[src/rtl/reg_access_ctrl.sv]
// rtl/reg_access_ctrl.sv - shared-port register file sequencer for operand reads and writebacks
// Optional REGCTL_ZERO_SKIP_EN: x0 source reads are skipped and their operand forced to 0.
module reg_access_ctrl #(
  parameter int AW = 3,
  parameter int DW = 6
) (
  input  logic          clk,
  input  logic          reset,
  input  logic          req_valid,
  output logic          req_ready,
  input  logic [AW-1:0] rs1,
  input  logic [AW-1:0] rs2,
  output logic          op_valid,
  input  logic          op_ready,
  output logic [DW-1:0] op_a,
  output logic [DW-1:0] op_b,
  input  logic          wb_valid,
  output logic          wb_ready,
  input  logic [AW-1:0] wb_addr,
  input  logic [DW-1:0] wb_data,
  output logic [AW-1:0] regAddr,
  input  logic [DW-1:0] regData,
  output logic [DW-1:0] x8,
  output logic          writeReg
);

  typedef enum logic [2:0] {IDLE, RD_A, RD_B, DONE, WR} state_t;

  state_t        state, state_nx;
  logic [AW-1:0] rs1_q, rs2_q, wb_addr_q;
  logic [DW-1:0] wb_data_q;

  always_ff @(posedge clk or posedge reset) begin
    if (reset) begin
      state     <= IDLE;
      rs1_q     <= '0;
      rs2_q     <= '0;
      wb_addr_q <= '0;
      wb_data_q <= '0;
      op_a      <= '0;
      op_b      <= '0;
    end else begin
      state <= state_nx;
      if (state == IDLE) begin
        if (wb_valid) begin
          wb_addr_q <= wb_addr;
          wb_data_q <= wb_data;
        end else if (req_valid) begin
          rs1_q <= rs1;
          rs2_q <= rs2;
`ifdef REGCTL_ZERO_SKIP_EN
          // skipped reads leave their operand at zero
          op_a  <= '0;
          op_b  <= '0;
`endif
        end
      end
      if (state == RD_A) op_a <= regData;
      if (state == RD_B) op_b <= regData;
    end
  end

  always_comb begin
    state_nx  = state;
    req_ready = 1'b0;
    wb_ready  = 1'b0;
    op_valid  = 1'b0;
    regAddr   = '0;
    x8        = '0;
    writeReg  = 1'b0;
    case (state)
      IDLE: begin
        // writeback wins over a simultaneous operand request
        wb_ready  = 1'b1;
        req_ready = !wb_valid;
        if (wb_valid) begin
          state_nx = WR;
        end else if (req_valid) begin
`ifdef REGCTL_ZERO_SKIP_EN
          if (rs1 == '0 && rs2 == '0) state_nx = DONE;
          else if (rs1 == '0)         state_nx = RD_B;
          else                        state_nx = RD_A;
`else
          state_nx = RD_A;
`endif
        end
      end
      RD_A: begin
        regAddr = rs1_q;
`ifdef REGCTL_ZERO_SKIP_EN
        state_nx = (rs2_q == '0) ? DONE : RD_B;
`else
        state_nx = RD_B;
`endif
      end
      RD_B: begin
        regAddr  = rs2_q;
        state_nx = DONE;
      end
      DONE: begin
        op_valid = 1'b1;
        if (op_ready) state_nx = IDLE;
      end
      WR: begin
        regAddr  = wb_addr_q;
        x8       = wb_data_q;
        writeReg = (wb_addr_q != '0);
        state_nx = IDLE;
      end
      default: state_nx = IDLE;
    endcase
  end

endmodule

[config.mk]
export PLATFORM = asap7
export DESIGN_NAME = reg_access_ctrl
export DESIGN_NICKNAME = d
export VERILOG_FILES = /design/src/rtl/reg_access_ctrl.sv
export SDC_FILE = /design/constraint.sdc
export NUM_CORES = 1
export LEC_CHECK = 0
export ABC_AREA = 0
export BUFFER_PORTS_ARGS = -buffer_cell BUFx2_ASAP7_75t_R
export CAP_MARGIN = 15
export CORE_ASPECT_RATIO = 0.6
export CORE_MARGIN = 3
export CORE_UTILIZATION = 41
export CORNER = BC
export DETAILED_ROUTE_END_ITERATION = 6
export GPL_TIMING_DRIVEN = 1
export PLACE_DENSITY = 0.67
export SLEW_MARGIN = 0
export SYNTH_ARGS = -nofsm -noshare
export SYNTH_HDL_FRONTEND = slang
export SYNTH_SLANG_ARGS = --single-unit
[constraint.sdc]
# times in ps, capacitances in fF
create_clock -name clk -period 240 [get_ports clk]
set_input_delay 24 -clock clk [delete_from_list [all_inputs] [get_ports clk]]
set_output_delay 24 -clock clk [all_outputs]
set_load 2 [all_outputs]
* Word level (Yosys, flattened, before mapping)
Index checks and enable logic that the tools add are counted.
** Storage, ports and cells
- Logic and storage cells :: 30
- Flip-flop bits (word level) :: 30
- Output and inout port bits :: 25
- Input port bits :: 26
** Operators by class
- Multiplexer cells :: 10
- Eq/ne operators :: 6
- Bitwise logic cells :: 1
- Reductions and logical operators :: 6
** Operators by type and width (count)
- 3-bit one-hot mux with 4 select lines :: 1
- 3-bit two-way mux :: 3
- 3-bit one-hot mux with 3 select lines :: 1
- 3-bit by 2-bit equality test with 1-bit output (second input constant) :: 2
- 6-bit two-way mux :: 1
- 1-bit two-way mux :: 4
- 2-bit AND reduction :: 2
- 3-bit by 1-bit equality test with 1-bit output (second input constant) :: 1
- 3-bit equality test (second input constant) :: 1
- 3-bit zero test :: 1
- 3-bit != test (second input constant) :: 1
- 3-bit AND reduction :: 1
- 3-bit nonzero test :: 1
- 2-bit != test (second input constant) :: 1
- 1-bit zero test :: 1
- 1-bit NOT :: 1

* Longest topological paths before layout
Gate-level depths: netlist of the first run.
- Depth after elaboration :: 3
- Gate-level depth with buffers :: 7
- Gate-level depth less buffers :: 4

* Worst setup path before layout of the first run
OpenSTA, ideal clock, no wires.
- Path kind :: register to register
- Start point :: register state[2]
- End point :: register op_a[5]
- Buffers on the path :: 2
- Setup slack :: 72.1 ps
- Library setup time :: 14.6 ps
- Data arrival time :: 153.2 ps
- Clock period less this slack :: 167.9 ps
- Stages on the path, launching flop included :: 7
- Data required time :: 225.4 ps
- Path through :: DFFASRHQNx1 INVx1 OR3x1 BUFx6f BUFx4f NAND2x1 OA21x2
** Between the ends
- Word-level cells in the longest chain between the ends :: 1
** RTL lines
- start: declaration :: line 29 : state_t state, state_nx;
- start signal: assignment :: line 43 : state <= state_nx;
- 3-bit by 1-bit equality test with 1-bit output :: line 58 : if (state == RD_A) op_a <= regData;
- end signal: assignment :: line 58
- end: declaration :: line 15 : output logic [DW-1:0] op_a,
Every way passes these cells.
A chain may end at the register's enable or synchronous reset.

* Worst setup path after layout of the first run
- Start point :: register state[2]
- End point :: output port regAddr[0]
** Between the ends
- Word-level cells in the longest chain between the ends :: 2
- Elaborated cells between the ends (all ways) :: 4
- Classes of those cells :: eq/ne (3); mux (1)
** RTL lines
- 3-bit equality test, or another cell as far along :: line 71 : case (state)
- 3-bit one-hot mux with 3 select lines (*) :: line 71
- end: declaration :: line 21 : output logic [AW-1:0] regAddr,
Mark *: on every way between the ends. The rest lies on a longest branch, timed or not.

==> results of run 1 <==
==> final cells by class <==
class,count,share of cell area
sequential,30,0.3904
multi-input combinational,84,0.2838
timing repair buffer,73,0.1837
tie,30,0.04505
tap,38,0.03804
inverter,19,0.03003
clock buffer,8,0.02903
==> cells in the mapped netlist <==
cell type / instances / area (µm²)
OR4x1: 1 / 0.1021
OA22x2: 3 / 0.4374
NOR2x1: 7 / 0.6124
NAND2x1: 31 / 2.712
AND2x2: 2 / 0.1750
NAND2x2: 1 / 0.1458
OAI22x1: 4 / 0.5832
OR2x2: 1 / 0.08748
TIEHIx1: 1 / 0.04374
OA211x2: 1 / 0.1166
INVx2: 1 / 0.05832
INVx1: 17 / 0.7436
AND3x1: 3 / 0.2624
BUFx3: 1 / 0.08748
OA21x2: 28 / 2.858
BUFx2: 1 / 0.07290
DFFASRHQNx1: 30 / 11.37
OR3x1: 2 / 0.1750
BUFx4f: 1 / 0.1166
INVx3: 1 / 0.07290
BUFx6f: 5 / 0.7290
==> through the flow <==
stage	instance area (µm²)	worst slack [ps]	total power [mW]	utilization	hold slack, ps
finish	29.13	11.72	1.072	0.6114	4.273
global route	29.13	4.337	1.113	0.6114	3.193
CTS	29.06	10.94	1.080	0.6099	0.1218
detailed placement	26.75	45.56	0.9309	0.5615	40.56
global placement	26.75	50.24	0.9229	0.5615	40.49
floorplan	22.83	72.13	0.8385	-	28.88
==> how the worst min path moves through the flow <==
stage / startpoint / to / slack (ps) / cells after the start
after detailed placement: rs1[1] / rs1_q[1]$_DFFE_PP0P_ / 41 / 2
final: reset / op_b[5]$_DFFE_PP0P_ / 4 / 3
after global placement: rs1[0] / rs1_q[0]$_DFFE_PP0P_ / 40 / 2
after CTS: regData[4] / op_b[4]$_DFFE_PP0P_ / 0.1 / 2
after global routing: op_ready / state[0]$_DFFE_PP0P_ / 3 / 3
after floorplan: regData[0] / op_a[0]$_DFFE_PP0P_ / 29 / 1
==> sequential cells by signal (all words and copies together), names as in the netlist <==
signal,cells
op_a,6
op_b,6
rs1_q,3
rs2_q,3
state,3
wb_addr_q,3
wb_data_q,6
==> cells by family after synthesis <==
kind of cell,after synthesis,synth area share
AOI/OAI and AO/OA,36,0.1853
buffers and inverters,27,0.08722
DFF,30,0.5274
other,1,0.002028
and+or+nand+nor,48,0.1981
==> power breakdown <==
group          switching, mW  internal (mW)  total [mW]
clock                 0.0641         0.0798       0.144
combinational          0.234          0.269       0.503
sequential            0.0888          0.336       0.425
==> per-layer routing <==
layer  GRT usage  wire length, µm  vias up
M3       0.06119              221      113
M1             -                -      620
M2       0.06597              174      850
M5       0.03120               70        0
M4       0.02225               68       45
M7             0                0        -
M6             0                0        0
==> worst register-to-register path, delay by kind of cell, from the launching register on <==
| family | cells | stage delay [ps] |
|---|---|---|
| flip-flops | 1 | 58 |
| buffers and inverters | 2 | 53 |
| AND/OR/NAND/NOR | 2 | 59 |
| AO/OA/AOI/OAI | 1 | 17 |
==> what timing repair did <==
action                                 4_1_cts  5_1_grt
hold buffers                                20        1
endpoints found under the hold margin       23        2
setup buffers                                0        0
==> impl_metrics.toml, run 1 <==
[status]
outcome = "completed"

[logic_synthesis]
syn_area_um2 = 21.56
avgSynthCellArea_um2 = 0.1519
synthCells = 142
ys_seq_area_frac = 0.5274
ys_warn_count = 1
ys_ff_latch = 30
ys_types = 21

[timing]
final.period_utilization = 0.9512
final_hold_viol_count = 0
fin_crit_ps = 228.3
fmax_mhz = 4381
rsz0062_at_grt = "false"
worst_pin_slew_ps = 82.14
maxSlewViolCount = 0
maxSlewHeadroom = 0.7433
fin_skew_ps = 1.718
setup_tns_ps = 0
final-setup-viol-count = 0

[clocking]
cts.repair.resized = 0
clk_path_buf_depth = 2
htreeDepth = 2
tritoncts = "built"
cts_made_buffers = 5
cts-root-buf = "BUFx2"
clkSlewWorstSetupHoldPaths_ps = 20
clock_latency_ps = 36
cts.sinks = 30

[power_and_ir_drop]
ir_worst_vdd_v = 0.01051
p_leak_nw = 13.96
p_per_area_mw_per_mm2 = 36790

[hold_path]
min_path_type = "input pin to async pin"

[global_route]
grt_max_degree = 31
grt_pass1_vias = 1579
grt_util_all_layers = 0.03614
grt_pass1_wl_um = 791
gr-total-overflow = 0

[worst_setup_path]
path_delay_family = "flip-flops"
endpoint_kind = "primary output"
cp_num_cells = 4
crit_end = "regAddr[0]"
r2r_slack_ps = 42
r2r_end = "op_a[4]$_DFFE_PP0P_"
critical_path.cell_chain = "INVx1, OR3x1, OAI22x1, BUFx2"
crit_start = "state[2]$_DFFE_PP0P_"
path_buf_inv = 2
critPathLaunchType = "flip-flop"
path_class = "flip-flop to primary output"
reg2reg_from = "state[2]$_DFFE_PP0P_"
crit_arrival_ps = 204
cp_data_required_time_ps = 216
crit_slowest_cell = "DFFASRHQNx1"
slowest_delay_ps = 58
reg2reg_depth = 5
worstPathMaxFanout = 10

[floorplan]
die-area_um2 = 178.5
initial_core_util = 0.4526
die_h_um = 11.62
core_um2 = 47.65
rows = 19
fp.dieW_um = 15.36
ioPinCount = 51

[routing]
drt-total-wl_um = 534
ant_nets = 0
vias = 1628
drc = 0
drtIter0Drc = 39
wl_per_cell_um = 1.894
post_drt_via_cell_ratio = 5.773
drt_first_pass_iters = 3

[layout]
num_antenna_cells = 0
multiInputGateArea_um2 = 8.267
area_delta_synth_final_pct = 35.09
instances_no_fill = 282
fillers = 282
mostFrequentLayoutCells = "BUFx2, NAND2x1, DFFASRHQNx1, TIEHIx1, OA21x2"
drive_above_1_share = 0.4877
fin_nets = 269
final_common_cell = "BUFx2"
seq_area_um2 = 11.37

[placed_design]
io_buffers = 50
place_congestion = 0.5149
dp_cells = 253
hpwl_um = 427.3

[job]
maxCapViolCount = 0
No activity file was read; power rests on OpenSTA's default activity.
==> run 2: changes to the inputs <==
--- a/config.mk
+++ b/config.mk
@@ -14,6 +14,7 @@
 export CORNER = BC
 export DETAILED_ROUTE_END_ITERATION = 6
 export GPL_TIMING_DRIVEN = 1
+export MAX_ROUTING_LAYER = M5
 export PLACE_DENSITY = 0.67
 export SLEW_MARGIN = 0
 export SYNTH_ARGS = -nofsm -noshare
==> impl_metrics.toml, run 2 (same netlist as run 1, synthesis figures left out) <==
[worst_setup_path]
path_class = "flip-flop to primary output"
cp_data_required_time_ps = 216
r2r_end = "op_a[4]$_DFFE_PP0P_"
critPathLaunchType = "flip-flop"
reg2reg_depth = 5
reg2reg_from = "state[2]$_DFFE_PP0P_"
worstPathMaxFanout = 10
r2r_slack_ps = 39
endpoint_kind = "primary output"
crit_arrival_ps = 207

[layout]
final_cell_area_um2 = 29.13
seq_area_um2 = 11.37
final_common_cell = "BUFx2"
mostFrequentLayoutCells = "BUFx2, NAND2x1, DFFASRHQNx1, TIEHIx1, OA21x2"
fillers = 277
multiInputGateArea_um2 = 8.267
fin_nets = 269
final_util = 0.6114
reg_top3 = "op_a (6), op_b (6), wb_data_q (6)"
area_delta_synth_final_pct = 35.09
num_antenna_cells = 0
drive_above_1_share = 0.4877

[clocking]
cts_setup_buffers = 0
tritoncts = "built"
clkSlewWorstSetupHoldPaths_ps = 20
clock_latency_ps = 36
cts-root-buf = "BUFx2"
htreeDepth = 2
cts.sinks = 30
ctsHoldBuffers = 19
cts_made_buffers = 5
clk_path_buf_depth = 2
cts.repair.resized = 0

[power_and_ir_drop]
p_leak_nw = 13.96
ir_worst_vdd_v = 0.01146
p_total_mw = 1.073
clkPwrFrac = 0.134
p_sw_mw = 0.3887
internal_power_mw = 0.6845
comb_power_share = 0.470
p_per_area_mw_per_mm2 = 36840
switching_share = 0.3622
seqPwrFrac = 0.395

[placed_design]
hpwl_um = 423.6
place_congestion = 0.5615
postPlaceCellArea_um2 = 26.75
io_buffers = 50

[routing]
drc = 0
drt_first_pass_iters = 2
drt-total-wl_um = 526
post_drt_via_cell_ratio = 5.691
vias = 1605
wl_m4_um = 60
wl_m2_um = 180
wl_m3_um = 241
wl_per_cell_um = 1.865
drtIter0Drc = 11
ant_nets = 0

[floorplan]
die-area_um2 = 178.5
rows = 19
ioPinCount = 51
die_h_um = 11.62
initial_core_util = 0.4526
core_um2 = 47.65
fp.dieW_um = 15.36

[timing]
fin_skew_ps = 1.920
rsz0062_at_grt = "false"
fmax_mhz = 4333
fin_crit_ps = 230.8
maxSlewHeadroom = 0.7484
worst_pin_slew_ps = 80.51
final_hold_viol_count = 0
final.period_utilization = 0.9616
final-setup-viol-count = 0
maxSlewViolCount = 0
setup_tns_ps = 0

[global_route]
grt_use_m2 = 0.06798
grt_use_m3 = 0.06823
grt_pass1_wl_um = 803
gr-usage-m4 = 0.02225
gr-total-overflow = 0
grt_max_degree = 31
busiest_layer = "M3"
grt_pass1_vias = 1534
grt_util_all_layers = 0.04689

[hold_path]
min_path_cells = 3
hold_end = "state[0]$_DFFE_PP0P_"
min_path_type = "input pin to flip-flop"
hold_start = "op_ready"

[job]
maxCapViolCount = 0

[status]
outcome = "completed"
-- run 2: routing by layer --
| metal | vias up | share of wire |
|---|---|---|
| M4 | 42 | 0.11 |
| M1 | 620 | - |
| M2 | 848 | 0.34 |
| M7 | - | 0 |
| M5 | 0 | 0.086 |
| M3 | 95 | 0.46 |
| M6 | 0 | 0 |
-- run 2: how the worst max path moves through the flow --
stage | start | end | depth (start not counted)
2_1_floorplan | state[2]$_DFFE_PP0P_ | op_a[5]$_DFFE_PP0P_ | 6
6_report | state[2]$_DFFE_PP0P_ | regAddr[0] | 4
3_5_place_dp | state[2]$_DFFE_PP0P_ | op_a[4]$_DFFE_PP0P_ | 5
5_1_grt | state[2]$_DFFE_PP0P_ | regAddr[2] | 4
3_3_place_gp | state[2]$_DFFE_PP0P_ | op_a[4]$_DFFE_PP0P_ | 5
4_1_cts | state[2]$_DFFE_PP0P_ | regAddr[0] | 4
-- run 2: layout make-up --
class,instances,area share
Multi-Input combinational cell,84,0.2838
Inverter,19,0.03003
Clock buffer,8,0.02903
Tie cell,30,0.04505
Timing Repair Buffer,73,0.1837
Tap cell,38,0.03804
Sequential cell,30,0.3904
-- run 2: metrics by stage --
stage | hold WS, ps | instances | worst slack [ps]
floorplan | 28.88 | 171 | 72.13
global placement | 40.50 | 253 | 50.22
detailed placement | 40.54 | 253 | 45.55
CTS | 0.06241 | 280 | 11.85
global route | 4.062 | 282 | 3.250
finish | 4.978 | 282 | 9.219
-- run 2: worst max-delay path, cell delays in order, from the launching register on --
cell and delay (ps):
DFFASRHQNx1 59, INVx1 21, OR3x1 50, OAI22x1 18
BUFx2 20
-- run 2: power by group through the flow --
stage          clock network (mW)  logic, mW  registers (mW)
6_report                    0.144      0.505           0.424
5_1_grt                     0.152      0.531           0.430
4_1_cts                     0.146      0.509           0.424
3_5_place_dp                    0      0.500           0.430
3_3_place_gp                    0      0.495           0.428
2_1_floorplan                   0      0.425           0.414
==> run 3: changes to the inputs <==
--- a/config.mk
+++ b/config.mk
@@ -13,9 +13,9 @@
 export CORE_UTILIZATION = 41
 export CORNER = BC
 export DETAILED_ROUTE_END_ITERATION = 6
-export GPL_TIMING_DRIVEN = 1
+export GPL_TIMING_DRIVEN = 0
 export MAX_ROUTING_LAYER = M5
-export PLACE_DENSITY = 0.67
+export PLACE_DENSITY = 0.76
 export SLEW_MARGIN = 0
 export SYNTH_ARGS = -nofsm -noshare
 export SYNTH_HDL_FRONTEND = slang
==> impl_metrics.toml, run 3 (same netlist as run 1, synthesis figures left out) <==
[worst_setup_path]
crit_arrival_ps = 205
reg2reg_depth = 6
path_class = "flip-flop to primary output"
r2r_end = "op_a[5]$_DFFE_PP0P_"
reg2reg_from = "state[2]$_DFFE_PP0P_"
r2r_slack_ps = 63
worstPathMaxFanout = 10
cp_data_required_time_ps = 216
critPathLaunchType = "flip-flop"
endpoint_kind = "primary output"

[placed_design]
io_buffers = 50
hpwl_um = 420.4
postPlaceCellArea_um2 = 27.59
place_congestion = 0.5690

[global_route]
grt_pass1_wl_um = 756
gr-total-overflow = 0
grt_max_degree = 31
grt_pass1_vias = 1482
grt_util_all_layers = 0.04445

[job]
maxCapViolCount = 0

[layout]
fillers = 262
fin_nets = 276
drive_above_1_share = 0.5020
num_antenna_cells = 0
reg_top3 = "op_a (6), op_b (6), wb_data_q (6)"
final_cell_area_um2 = 30.06
mostFrequentLayoutCells = "BUFx2, NAND2x1, DFFASRHQNx1, TIEHIx1, OA21x2"
final_common_cell = "BUFx2"
area_delta_synth_final_pct = 39.42

[timing]
final-setup-viol-count = 0
maxSlewViolCount = 0
fin_skew_ps = 2.629
setup_tns_ps = 0
worst_pin_slew_ps = 181.5
maxSlewHeadroom = 0.4329
final_hold_viol_count = 0
fmax_mhz = 4367
rsz0062_at_grt = "false"
whs_ps = 3.260
final.period_utilization = 0.9541
fin_crit_ps = 229.0

[routing]
drt-total-wl_um = 505
drc = 0
vias = 1613
ant_nets = 0
wl_per_cell_um = 1.747
post_drt_via_cell_ratio = 5.581
drtIter0Drc = 62
drt_first_pass_iters = 2

[status]
outcome = "completed"

[floorplan]
rows = 19
die-area_um2 = 178.5
die_h_um = 11.62
initial_core_util = 0.4526
fp.dieW_um = 15.36
ioPinCount = 51
core_um2 = 47.65

[hold_path]
hold_start = "op_ready"
min_path_cells = 3
hold_end = "state[0]$_DFFE_PP0P_"
min_path_type = "input pin to flip-flop"

[clocking]
clkSlewWorstSetupHoldPaths_ps = 22
clock_latency_ps = 37
tritoncts = "built"
cts.sinks = 30
cts-root-buf = "BUFx2"
clk_path_buf_depth = 2
cts_made_buffers = 5
htreeDepth = 2

[power_and_ir_drop]
ir_worst_vdd_v = 0.01220
p_leak_nw = 15.33
p_per_area_mw_per_mm2 = 36810
run 3: cell types whose count changed in the layout (fill, tap and decap cells not counted):
cell / before / now
BUFx4f: 0 / 1
INVx4: 0 / 1
BUFx6f: 0 / 5
run 3: final cells by class:
type | count | area (µm²) | area share
Inverter | 19 | 0.8748 | 0.02910
Tie cell | 30 | 1.312 | 0.04365
Clock inverter | 1 | 0.08748 | 0.002910
Clock buffer | 7 | 0.7727 | 0.02570
Sequential cell | 30 | 11.37 | 0.3783
Multi-Input combinational cell | 84 | 8.267 | 0.2750
Tap cell | 38 | 1.108 | 0.03686
Timing Repair Buffer | 72 | 5.263 | 0.1751
Buffer | 8 | 1.006 | 0.03346
run 3: worst max-delay path by stage:
stage	startpoint	to	slack (ps)
2_1_floorplan	state[2]$_DFFE_PP0P_	op_a[5]$_DFFE_PP0P_	72
3_3_place_gp	state[2]$_DFFE_PP0P_	regAddr[1]	51
3_5_place_dp	state[2]$_DFFE_PP0P_	regAddr[0]	50
4_1_cts	state[2]$_DFFE_PP0P_	regAddr[1]	6
5_1_grt	state[2]$_DFFE_PP0P_	regAddr[0]	4
6_report	state[2]$_DFFE_PP0P_	regAddr[1]	11
run 3: timing repair:
action	4_1_cts	5_1_grt
setup buffers	0	1
resized for setup	0	0
setup endpoints to repair	0	3
hold endpoints to repair	21	6
hold buffers	18	3
run 3: worst max-delay path: stages, from the launching register on:
cell and delay (ps):
DFFASRHQNx1 55, INVx1 19, OR3x1 25, BUFx6f 16, BUFx4f 19, OAI22x1 11, BUFx2 18
run 3: layer usage:
metal  up-vias  global-route usage  wire length (µm)
M1         634                   -                 -
M2         831             0.06137               167
M3         104             0.06035               217
M4          44             0.02336                62
M5           0             0.02492                57
M6           0                   -                 0
M7           -                   -                 0
run 3: where the power goes:
part / switching (mW) / internal, mW
logic: 0.248 / 0.299
clock network: 0.0670 / 0.0772
registers: 0.0792 / 0.336
total: 0.394 / 0.713
run 3: metrics by stage:
stage	utilization	power [mW]	worst slack, ps	cells
floorplan	-	0.8385	72.13	171
global placement	0.5789	0.9619	50.50	259
detailed placement	0.5789	0.9661	50.27	259
CTS	0.6245	1.114	6.289	285
global route	0.6310	1.150	3.736	289
finish	0.6310	1.107	11.01	289
